`src/rtl/c_sel_merge2_d.sv`:
```
// Purpose: clocked 2-to-1 conditional merge; forwards one pending branch downstream with a one-hot source tag and routes the downstream free back to it.
// Latency: drive sampled at edge E -> o_driveNext during the cycle after E+1; free sampled at F -> o_freeW during the cycle after F.
// Backpressure: one token in flight (single downstream credit); a re-drive on a still-pending branch is dropped and flagged on the sticky o_err.
// Build option: define CSELMERGE_RR_EN for round-robin arbitration; the default build uses fixed priority (branch 0 wins).
module c_sel_merge2_d #(
  parameter int DATA_WIDTH = 32
) (
  input  logic                  clk,
  input  logic                  rst,
  input  logic                  i_drive0,
  input  logic [DATA_WIDTH-1:0] i_data0,
  input  logic                  i_drive1,
  input  logic [DATA_WIDTH-1:0] i_data1,
  output logic                  o_free0,
  output logic                  o_free1,
  output logic                  o_driveNext,
  output logic [DATA_WIDTH-1:0] o_data,
  output logic                  o_valid0,
  output logic                  o_valid1,
  input  logic                  i_freeNext,
  output logic                  o_err
);

  localparam logic STATE_IDLE = 1'b0;
  localparam logic STATE_WAIT = 1'b1;

  logic                  state;
  logic                  credit;
  logic                  servedSel;
  logic                  pend0;
  logic                  pend1;
  logic [DATA_WIDTH-1:0] buf0;
  logic [DATA_WIDTH-1:0] buf1;
  logic                  winSel;
  logic                  launch;
  logic                  freeHit;
  logic                  clear0;
  logic                  clear1;

  // Transfer start and free routing decoded from the current state.
  always_comb begin
    launch  = (state == STATE_IDLE) && credit && (pend0 || pend1);
    freeHit = (state == STATE_WAIT) && i_freeNext;
    clear0  = freeHit && !servedSel;
    clear1  = freeHit && servedSel;
  end

`ifdef CSELMERGE_RR_EN
  logic lastPtr;

  // Round-robin: on a tie serve the branch that was not served last.
  always_comb begin
    winSel = 1'b0;
    if (pend0 && pend1) winSel = ~lastPtr;
    else                winSel = !pend0;
  end

  // Remember the last served branch; reset value 1 makes branch 0 win first.
  always_ff @(posedge clk or posedge rst) begin
    if (rst)         lastPtr <= 1'b1;
    else if (launch) lastPtr <= winSel;
  end
`else
  // Fixed priority: branch 0 wins whenever it is pending.
  always_comb begin
    winSel = !pend0;
  end
`endif

  // Capture branch tokens; a drive on a pending branch (even on its clearing edge) is dropped.
  always_ff @(posedge clk or posedge rst) begin
    if (rst) begin
      pend0 <= 1'b0;
      pend1 <= 1'b0;
      buf0  <= '0;
      buf1  <= '0;
    end else begin
      if (clear0) begin
        pend0 <= 1'b0;
      end else if (i_drive0 && !pend0) begin
        pend0 <= 1'b1;
        buf0  <= i_data0;
      end
      if (clear1) begin
        pend1 <= 1'b0;
      end else if (i_drive1 && !pend1) begin
        pend1 <= 1'b1;
        buf1  <= i_data1;
      end
    end
  end

  // Sticky protocol error: overlapping drives or a free with nothing in flight.
  always_ff @(posedge clk or posedge rst) begin
    if (rst) begin
      o_err <= 1'b0;
    end else if ((i_drive0 && pend0) || (i_drive1 && pend1) ||
                 (i_freeNext && state != STATE_WAIT)) begin
      o_err <= 1'b1;
    end
  end

  // Transfer FSM: launch the winner downstream, then wait for its free.
  always_ff @(posedge clk or posedge rst) begin
    if (rst) begin
      state       <= STATE_IDLE;
      credit      <= 1'b1;
      servedSel   <= 1'b0;
      o_driveNext <= 1'b0;
      o_free0     <= 1'b0;
      o_free1     <= 1'b0;
      o_data      <= '0;
      o_valid0    <= 1'b0;
      o_valid1    <= 1'b0;
    end else begin
      o_driveNext <= 1'b0;
      o_free0     <= 1'b0;
      o_free1     <= 1'b0;
      case (state)
        STATE_IDLE: begin
          if (launch) begin
            o_data      <= winSel ? buf1 : buf0;
            o_valid0    <= !winSel;
            o_valid1    <= winSel;
            o_driveNext <= 1'b1;
            servedSel   <= winSel;
            credit      <= 1'b0;
            state       <= STATE_WAIT;
          end
        end
        default: begin
          if (freeHit) begin
            o_free0 <= !servedSel;
            o_free1 <= servedSel;
            credit  <= 1'b1;
            state   <= STATE_IDLE;
          end
        end
      endcase
    end
  end

endmodule

```
`config.mk`:
```
export PLATFORM = ihp-sg13g2
export DESIGN_NAME = c_sel_merge2_d
export DESIGN_NICKNAME = d
export VERILOG_FILES = /design/src/rtl/c_sel_merge2_d.sv
export SDC_FILE = /design/constraint.sdc
export NUM_CORES = 1
export LEC_CHECK = 0
export ABC_AREA = 1
export ABC_CLOCK_PERIOD_IN_PS = 3000
export BUFFER_PORTS_ARGS = -buffer_cell sg13g2_buf_4
export CORE_ASPECT_RATIO = 0.9
export CORE_MARGIN = 20
export CORE_UTILIZATION = 25
export DETAILED_ROUTE_END_ITERATION = 7
export PLACE_DENSITY_LB_ADDON = 0.25
export SLEW_MARGIN = 20
export SYNTH_ARGS = -nofsm -noshare
export SYNTH_HDL_FRONTEND = slang
export SYNTH_SLANG_ARGS = --single-unit
```
`constraint.sdc`:
```
create_clock -name clk -period 3 [get_ports clk]
set_input_delay 0.6 -clock clk [delete_from_list [all_inputs] [get_ports clk]]
set_output_delay 0.6 -clock clk [all_outputs]
set_load 0.005 [all_outputs]
```
# Yosys cells after proc, flatten, opt, wreduce, memory -nomap -nowiden
# Index checks and enable logic that the tools add are counted.
word_totals:
  out_inout_bits: 38
  elab_cells: 56
  register_bits: 106
classes:
  n_bitwise: 3
  muxes: 16
  eq_ne: 1
  reduce_logical: 23
op_table:
  columns: ["cell", "n"]
  rows:
  - ["two-way mux 32 bit", 1]
  - ["two-way mux 1 bit", 15]
  - ["logical AND 1 bit", 10]
  - ["AND reduction 2 bit", 4]
  - ["nonzero test 2 bit", 3]
  - ["logical NOT 1 bit", 3]
  - ["logical OR 1 bit", 3]
  - ["inverter 1 bit", 3]
  - ["!= test 2 x 1 -> 1 bit, second input constant", 1]

# Longest topological paths before layout
# Gate-level depths: netlist of the first run.
depth:
  depth_word: 5
  mapped_depth: 7
  ltp_nobuf: 5

# Least setup slack after synthesis of the first run
# Ideal clock, no wire load.
synth_timing:
  kind: "input -> register"
  start: "input port i_freeNext"
  end: "register buf0[0]"
  cell_stages: 6
  path_slack_ns: 1.825
  setup_time_ns: 0.119
  arrival_ns: 1.056
  required_ns: 2.881
  path_cell_list: "nand3_1 -> buf_1 -> nand2_1 -> buf_2 -> nand2_1 -> nand2_1"
synth_between:
  elab_chain_cells: 4
synth_rtl:
  columns: ["element", "line", "source"]
  rows:
  - ["start, declared", "20", "input logic i_freeNext,"]
  - ["logical AND 1 bit", "43", "freeHit = (state == STATE_WAIT) && i_freeNext;"]
  - ["logical AND 1 bit", "44", "clear0 = freeHit && !servedSel;"]
  - ["inverter 1 bit (no source line)", null, null]
  - ["AND reduction 2 bit (no source line)", null, null]
  - ["end signal, assigned", "82", "buf0 <= i_data0;"]
  - ["end, declared", "32", "logic [DATA_WIDTH-1:0] buf0;"]
# Every way passes these cells.
# A chain may end at the register's enable or synchronous reset.

# Worst setup path in the final report of the first run
layout_timing:
  start: "register pend0"
  end: "register o_data[27]"
layout_between:
  elab_chain_cells: 3
  elab_cells_between_ends: 4
layout_rtl:
  columns: ["element", "line", "source"]
  rows:
  - ["start, declared", "30", "logic pend0;"]
  - ["start signal, assigned", "73", "pend0 <= 1'b0;"]
  - ["start signal, assigned", "79", "pend0 <= 1'b0;"]
  - ["start signal, assigned", "81", "pend0 <= 1'b1;"]
  - ["logical OR 1 bit", "42", "launch = (state == STATE_IDLE) && credit && (pend0 || pend1);"]
  - ["logical AND 1 bit", "42", null]
  - ["AND reduction 2 bit (no source line)", null, null]
  - ["end signal, assigned", "122", "o_data <= winSel ? buf1 : buf0;"]
  - ["end, declared", "17", "output logic [DATA_WIDTH-1:0] o_data,"]
# Parallel ways exist; a longest one is shown, timed or not.

==> out/results.tsv, run 1 <==
stage	metric	value	unit
run_status	status	finished with violations	
run_status	violations	max-fanout violations	
route	drc	0	
sta	finalSetupTns	0	ns
route	routedWlPerCell	27.49	um
yosys	synth.area.mux_share	0	%
die	well_tap_count	0	
clock_tree	numCtsBuffers	17	
yosys	synth_cells	558	
route	wl_metal4	154	um
worst_setup_path	crit_arrival	1.77	ns
route	firstDrtPassIters	4	
route	wl_metal2	10490	um
power_and_ir_drop	p_int	3.633	mW
die	num_rows	46	
sta	finalHoldViolCount	0	
yosys	synthSimpleGateAreaFrac	30.67	%
finish	final_cell_mix	237 x nand2_1, 106 x dfrbpq_1, 106 x buf_4	
power_and_ir_drop	swShare	18.99	%
sta	fin_skew	0.009578	ns
run	drv_cap	0	
finish	syn_to_final_growth	27.81	%
finish	fin_area	0.01126	mm^2
sta	drv_fanout	1	
route	drtAntennaViolNets	0	
clock_tree	cts_buffer_depth	2	
yosys	syn_area_per_cell	15.79	um^2
power_and_ir_drop	power_density	398.5	mW/mm^2
die	die_area	0.05187	mm^2
clock_tree	ctsHoldBuffers	0	
yosys	synth.distinct_cells	15	
clock_tree	htreeDepth	4	
worst_setup_path	path_cells	buf_1 -> buf_1 -> buf_1 -> buf_1 -> buf_1 -> nand2_1 -> o21ai_1 -> nand2_2 -> nand2_1	
route	num_vias	3917	
global_route	grt.total_usage	5.152	%
finish	postLayoutCoreUtil	32.82	%
clock_tree	cts_sinks	106	
sta	relSlewSlack	89.10	%
global_route	grt_pass1_wl	30380	um
power_and_ir_drop	clkPwrFrac	27.0	%
global_route	antenna_found_initial	0	
worst_setup_path	cp_max_fo	8	
clock_tree	clk_latency	0.30	ns
clock_tree	clk_pin_slew_worst_paths	0.03	ns
worst_setup_path	required	3.19	ns
yosys	ys_warn_count	1	
global_route	globalRoute.totalOverflow	0	
route	highest_layer	Metal4	
finish	nets	782	
yosys	synth_comb_area_leader	simple AND/OR/NAND/NOR gates	
route	drt_iter0_markers	111	
worst_setup_path	critical_path.endpoint_type	flip-flop	
power_and_ir_drop	pwr-share-seq	59.3	%
finish	diodes	0	
finish	layout_commonest_cell	nand2_1	
worst_setup_path	cp_slowest_stage_delay	0.30	ns
worst_setup_path	reg2reg_from	pend0	
finish	drive_gt1_share	21.90	%
route	dr_wl_metal3	9063	um
route	wirelength	19710	um
clock_tree	root_buffer	buf_8	
sta	slew_viol_final	0	
yosys	syn-num-nets	627	
sta	setup_viol	0	
sta	min_period_over_period	52.73	%
power_and_ir_drop	finalPower	4.487	mW
die	start_util	25.68	%
global_route	grt_max_degree	17	
hold_path	worstHoldStart	buf1[27]	
hold_path	hold_path_class	flip-flop to flip-flop	
sta	final.min_clock_period	1.582	ns
die	core-area	0.03430	mm^2
global_route	grt_pass1_vias	4343	
worst_setup_path	startpoint_type	flip-flop	
worst_setup_path	cpMaxStageDelayCell	dfrbpq_1	
worst_setup_path	path_common_cell	buf_1	
yosys	ys_seq_elements	106	
worst_setup_path	startpoint	pend0	
die	die_h	218.1	um
clock_tree	cts_tree	built	
power_and_ir_drop	leakage	1502	nW
yosys	netlist_area	0.008809	mm^2
worst_setup_path	critPathKind	flip-flop to flip-flop	
sta	max_clock_freq	0.6322	GHz
sta	worstMarginPinSlew	0.2732	ns
yosys	synth-seq-area-share	58.95	%
power_and_ir_drop	max-vdd-ir-drop	7.075	mV
placement	postPlaceCellArea	0.01048	mm^2
placement	port_buffers	106	
clock_tree	ctsResizeCount	0	
yosys	synth_compound_area_share	3.975	%
yosys	synthXorXnorAreaFrac	0	%
route	viasPerCell	5.463	
die	ios	107	
placement	gp_congestion	0.5248	
die	die_w	237.9	um
power_and_ir_drop	p_sw	0.8520	mW
placement	dp_hpwl	16190	um
clock_tree	post-cts-setup-buffer-count	0	
sta	rsz0062_at_grt	no	
power_and_ir_drop	combPwrFrac	13.7	%
## per-layer routing
| metal | up-vias | track usage [%] |
|---|---|---|
| Metal1 | 2137 | - |
| Metal4 | 0 | 0 |
| Metal5 | - | 0 |
| Metal2 | 1748 | 12.35 |
| Metal3 | 32 | 8.650 |
## registers in the layout, summed over array words and instances (netlist names)
name / flops
pend1: 1
buf1: 32
o_err: 1
buf0: 32
state: 1
o_free0: 1
o_driveNext: 1
servedSel: 1
credit: 1
pend0: 1
o_free1: 1
o_data: 32
o_valid0: 1
## critical path, delay by kind of cell, from the launching register on
family	cells	cell delay (ns)
compound gates	1	0.06
buf+inv	5	0.91
flops	1	0.30
simple gates	3	0.21
## synth_stat cells
library cell / n / area share (%)
nor2_2: 3 / 0.37
nand3_1: 66 / 6.8
dfrbpq_1: 106 / 59
a21o_1: 1 / 0.14
nor3_2: 1 / 0.19
a21oi_1: 3 / 0.31
nor2_1: 1 / 0.082
nand2_2: 30 / 3.7
a22oi_1: 1 / 0.12
nand2_1: 237 / 20
o21ai_1: 33 / 3.4
inv_1: 42 / 2.6
buf_8: 4 / 1.1
buf_2: 13 / 1.3
buf_1: 17 / 1.4
## final cells by class
class / instances / area (um^2)
multi-input cells: 376 / 3052
repair buffers: 170 / 2003
fillers: 2273 / 23040
clock inverters: 6 / 32.66
inverters: 42 / 228.6
flip-flops and latches: 106 / 5193
clock buffers: 17 / 749.3
## power groups by stage
| stage | logic, mW | clock network (mW) | registers [mW] |
|---|---|---|---|
| CTS | 0.632 | 1.24 | 2.67 |
| finish | 0.615 | 1.21 | 2.66 |
| global placement | 0.620 | 0 | 2.68 |
| floorplan | 0.320 | 0 | 2.63 |
| detailed placement | 0.628 | 0 | 2.68 |
| global route | 0.707 | 1.30 | 2.70 |
## per-stage QoR
stage	hold WS [ns]	instances	worst slack (ns)
final	0.2874	717	1.418
after global routing	0.2970	717	1.292
after CTS	0.2875	717	1.396
after detailed placement	0.2786	694	1.210
after global placement	0.2761	694	1.266
after floorplan	0.2655	558	0.3703
## kinds of logic (layout without fill, tap and decap cells)
| kind of cell | after synthesis | in the layout |
|---|---|---|
| compound gates | 38 | 38 |
| flops | 106 | 106 |
| simple gates | 338 | 338 |
| buf+inv | 76 | 235 |
## path summary, 6_finish.rpt
check | endpoint | slack, ns | depth (start not counted)
setup / recovery | o_data[27] | 1.42 | 9
hold / removal | buf1[27] | 0.29 | 2
setup reg to reg | o_data[27] | 1.42 | 9
hold reg to reg | buf1[27] | 0.29 | 2
max in group asynchronous | buf0[22] | 1.66 | 5
min in group asynchronous | o_data[2] | 0.82 | 3
No activity file was read; power rests on OpenSTA's default activity.
==> run 2: changes to the inputs <==
Settings changed: ABC_CLOCK_PERIOD_IN_PS 3000 to 1400.
Clock period 3 ns to 1.4 ns, I/O delays scaled along.
==> out/results.tsv, run 2 (synthesized netlist as in run 1, its figures left out) <==
stage	metric	value	unit	change
worst_setup_path	critPathKind	flip-flop to flip-flop		unchanged
run	drv_cap	0		unchanged
power_and_ir_drop	clkPwrFrac	27.1	%	was 27.0%
power_and_ir_drop	max-vdd-ir-drop	10.87	mV	was 7.075 mV
finish	syn_to_final_growth	29.68	%	was 27.81%
power_and_ir_drop	finalPower	9.629	mW	was 4.487 mW
finish	diodes	0		unchanged
die	die_area	0.05187	mm^2	unchanged
clock_tree	htreeDepth	4		unchanged
clock_tree	ctsHoldBuffers	0		unchanged
clock_tree	post-cts-setup-buffer-count	0		unchanged
finish	reg_top3	buf0 (32), buf1 (32), o_data (32)		unchanged
sta	finalHoldViolCount	0		unchanged
clock_tree	cts_sinks	106		unchanged
finish	instances_no_fill	730		was 717
placement	gp_congestion	0.5400		was 0.5248
finish	drive_gt1_share	23.56	%	was 21.90%
power_and_ir_drop	power_density	842.9	mW/mm^2	was 398.5 mW/mm^2
global_route	grt_max_degree	17		unchanged
worst_setup_path	startpoint_type	flip-flop		unchanged
clock_tree	numCtsBuffers	17		unchanged
sta	final.min_clock_period	1.142	ns	was 1.582 ns
die	well_tap_count	0		unchanged
sta	max_clock_freq	0.8758	GHz	was 0.6322 GHz
sta	rsz0062_at_grt	no		unchanged
global_route	grt_pass1_wl	30620	um	was 30380 um
sta	slew_viol_final	0		unchanged
worst_setup_path	path_cells	nand3_1 -> nand2_1 -> buf_4 -> buf_1 -> nand2_1 -> nand2_1		was buf_1 -> buf_1 -> buf_1 -> buf_1 -> buf_1 -> nand2_1 -> o21ai_1 -> nand2_2 -> nand2_1
run_status	violations	max-fanout violations		unchanged
sta	worstMarginPinSlew	0.2596	ns	was 0.2732 ns
power_and_ir_drop	pwr-share-seq	59.2	%	was 59.3%
sta	fin_ws	0.2582	ns	was 1.418 ns
global_route	grt_pass1_vias	4405		was 4343
placement	port_buffers	106		unchanged
worst_setup_path	crit_arrival	1.32	ns	was 1.77 ns
die	num_rows	46		unchanged
route	num_vias	3909		was 3917
run_status	status	finished with violations		unchanged
clock_tree	cts_tree	built		unchanged
route	viasPerCell	5.355		was 5.463
finish	nets	795		was 782
clock_tree	clk_pin_slew_worst_paths	0.03	ns	about the same
sta	relSlewSlack	89.65	%	was 89.10%
die	die_h	218.1	um	unchanged
route	routedWlPerCell	27.34	um	was 27.49 um
die	ios	107		unchanged
clock_tree	ctsResizeCount	0		unchanged
route	drtAntennaViolNets	0		unchanged
clock_tree	cts_buffer_depth	2		unchanged
sta	drv_fanout	1		unchanged
worst_setup_path	required	1.58	ns	was 3.19 ns
power_and_ir_drop	leakage	1495	nW	was 1502 nW
power_and_ir_drop	combPwrFrac	13.7	%	about the same
clock_tree	root_buffer	buf_8		unchanged
power_and_ir_drop	swShare	19.08	%	was 18.99%
route	wirelength	19960	um	was 19710 um
placement	dp_slack	0.1538	ns	was 1.210 ns
placement	dp_hpwl	16620	um	was 16190 um
route	firstDrtPassIters	4		unchanged
global_route	antenna_found_initial	0		unchanged
die	start_util	25.68	%	unchanged
die	die_w	237.9	um	unchanged
die	core-area	0.03430	mm^2	unchanged
power_and_ir_drop	p_sw	1.837	mW	was 0.8520 mW
worst_setup_path	cpMaxStageDelayCell	dfrbpq_1		unchanged
route	drt_iter0_markers	92		was 111
sta	setup_viol	0		unchanged
finish	final_cell_mix	237 x nand2_1, 108 x buf_4, 106 x dfrbpq_1		was 237 x nand2_1, 106 x dfrbpq_1, 106 x buf_4
global_route	grt.total_usage	5.247	%	was 5.152%
hold_path	hold_path_class	primary input to flip-flop		was flip-flop to flip-flop
sta	min_period_over_period	81.55	%	was 52.73%
placement	dp.cells	707		was 694
worst_setup_path	crit_family	simple AND/OR/NAND/NOR gates		was buffers and inverters
global_route	globalRoute.totalOverflow	0		unchanged
worst_setup_path	critical_path.endpoint_type	flip-flop		unchanged
worst_setup_path	cp_slowest_stage_delay	0.24	ns	was 0.30 ns
worst_setup_path	cp_max_fo	8		unchanged
power_and_ir_drop	p_int	7.790	mW	was 3.633 mW
sta	fin_skew	0.001990	ns	was 0.009578 ns
clock_tree	clk_latency	0.30	ns	about the same
finish	postLayoutCoreUtil	33.30	%	was 32.82%
route	drc	0		unchanged
sta	finalSetupTns	0	ns	unchanged
worst_setup_path	critPathBufInv	2		was 5
worst_setup_path	path_common_cell	nand2_1		was buf_1
finish	layout_commonest_cell	nand2_1		unchanged
run 2: worst min-delay path: stages:
cell and delay, ns:
buf_4 0.06, nand3_1 0.04, nand2_1 0.04
run 2: final cells by class:
| class | instances | area (um^2) |
|---|---|---|
| Clock buffer | 17 | 749.3 |
| Inverter | 42 | 234.1 |
| Fill cell | 2265 | 22880 |
| Clock inverter | 6 | 32.66 |
| Timing Repair Buffer | 183 | 2163 |
| Multi-Input combinational cell | 376 | 3052 |
| Sequential cell | 106 | 5193 |
run 2: worst paths after layout:
check	end	slack (ns)	from	depth (start not counted)
min in group asynchronous	buf0[17]	0.33	rst	3
worst min register to register	buf1[23]	0.29	buf1[23]	2
worst max register to register	buf0[22]	0.26	state	6
max in group asynchronous	buf0[5]	0.76	rst	4
worst max-delay path	buf0[22]	0.26	state	6
worst min-delay path	buf0[25]	0.15	i_data0[25]	3
run 2: layer usage:
metal / global-route usage [%] / up-vias / wire length, um
Metal4: 0 / 0 / 96
Metal5: 0 / - / 0
Metal3: 9.098 / 11 / 9562
Metal1: - / 2163 / -
Metal2: 12.21 / 1735 / 10300
run 2: power groups by stage:
stage / logic, mW / registers (mW) / clock network, mW
floorplan: 0.686 / 5.63 / 0
global placement: 1.33 / 5.75 / 0
detailed placement: 1.35 / 5.75 / 0
CTS: 1.36 / 5.72 / 2.67
global route: 1.51 / 5.78 / 2.78
finish: 1.32 / 5.70 / 2.61
run 2: metrics by stage:
stage          hold slack, ns  area, um^2
6_report               0.1491       11420
3_3_place_gp           0.2788       10640
5_1_grt                0.1273       11420
3_5_place_dp           0.2791       10640
2_1_floorplan          0.2655        8814
4_1_cts                0.1276       11420
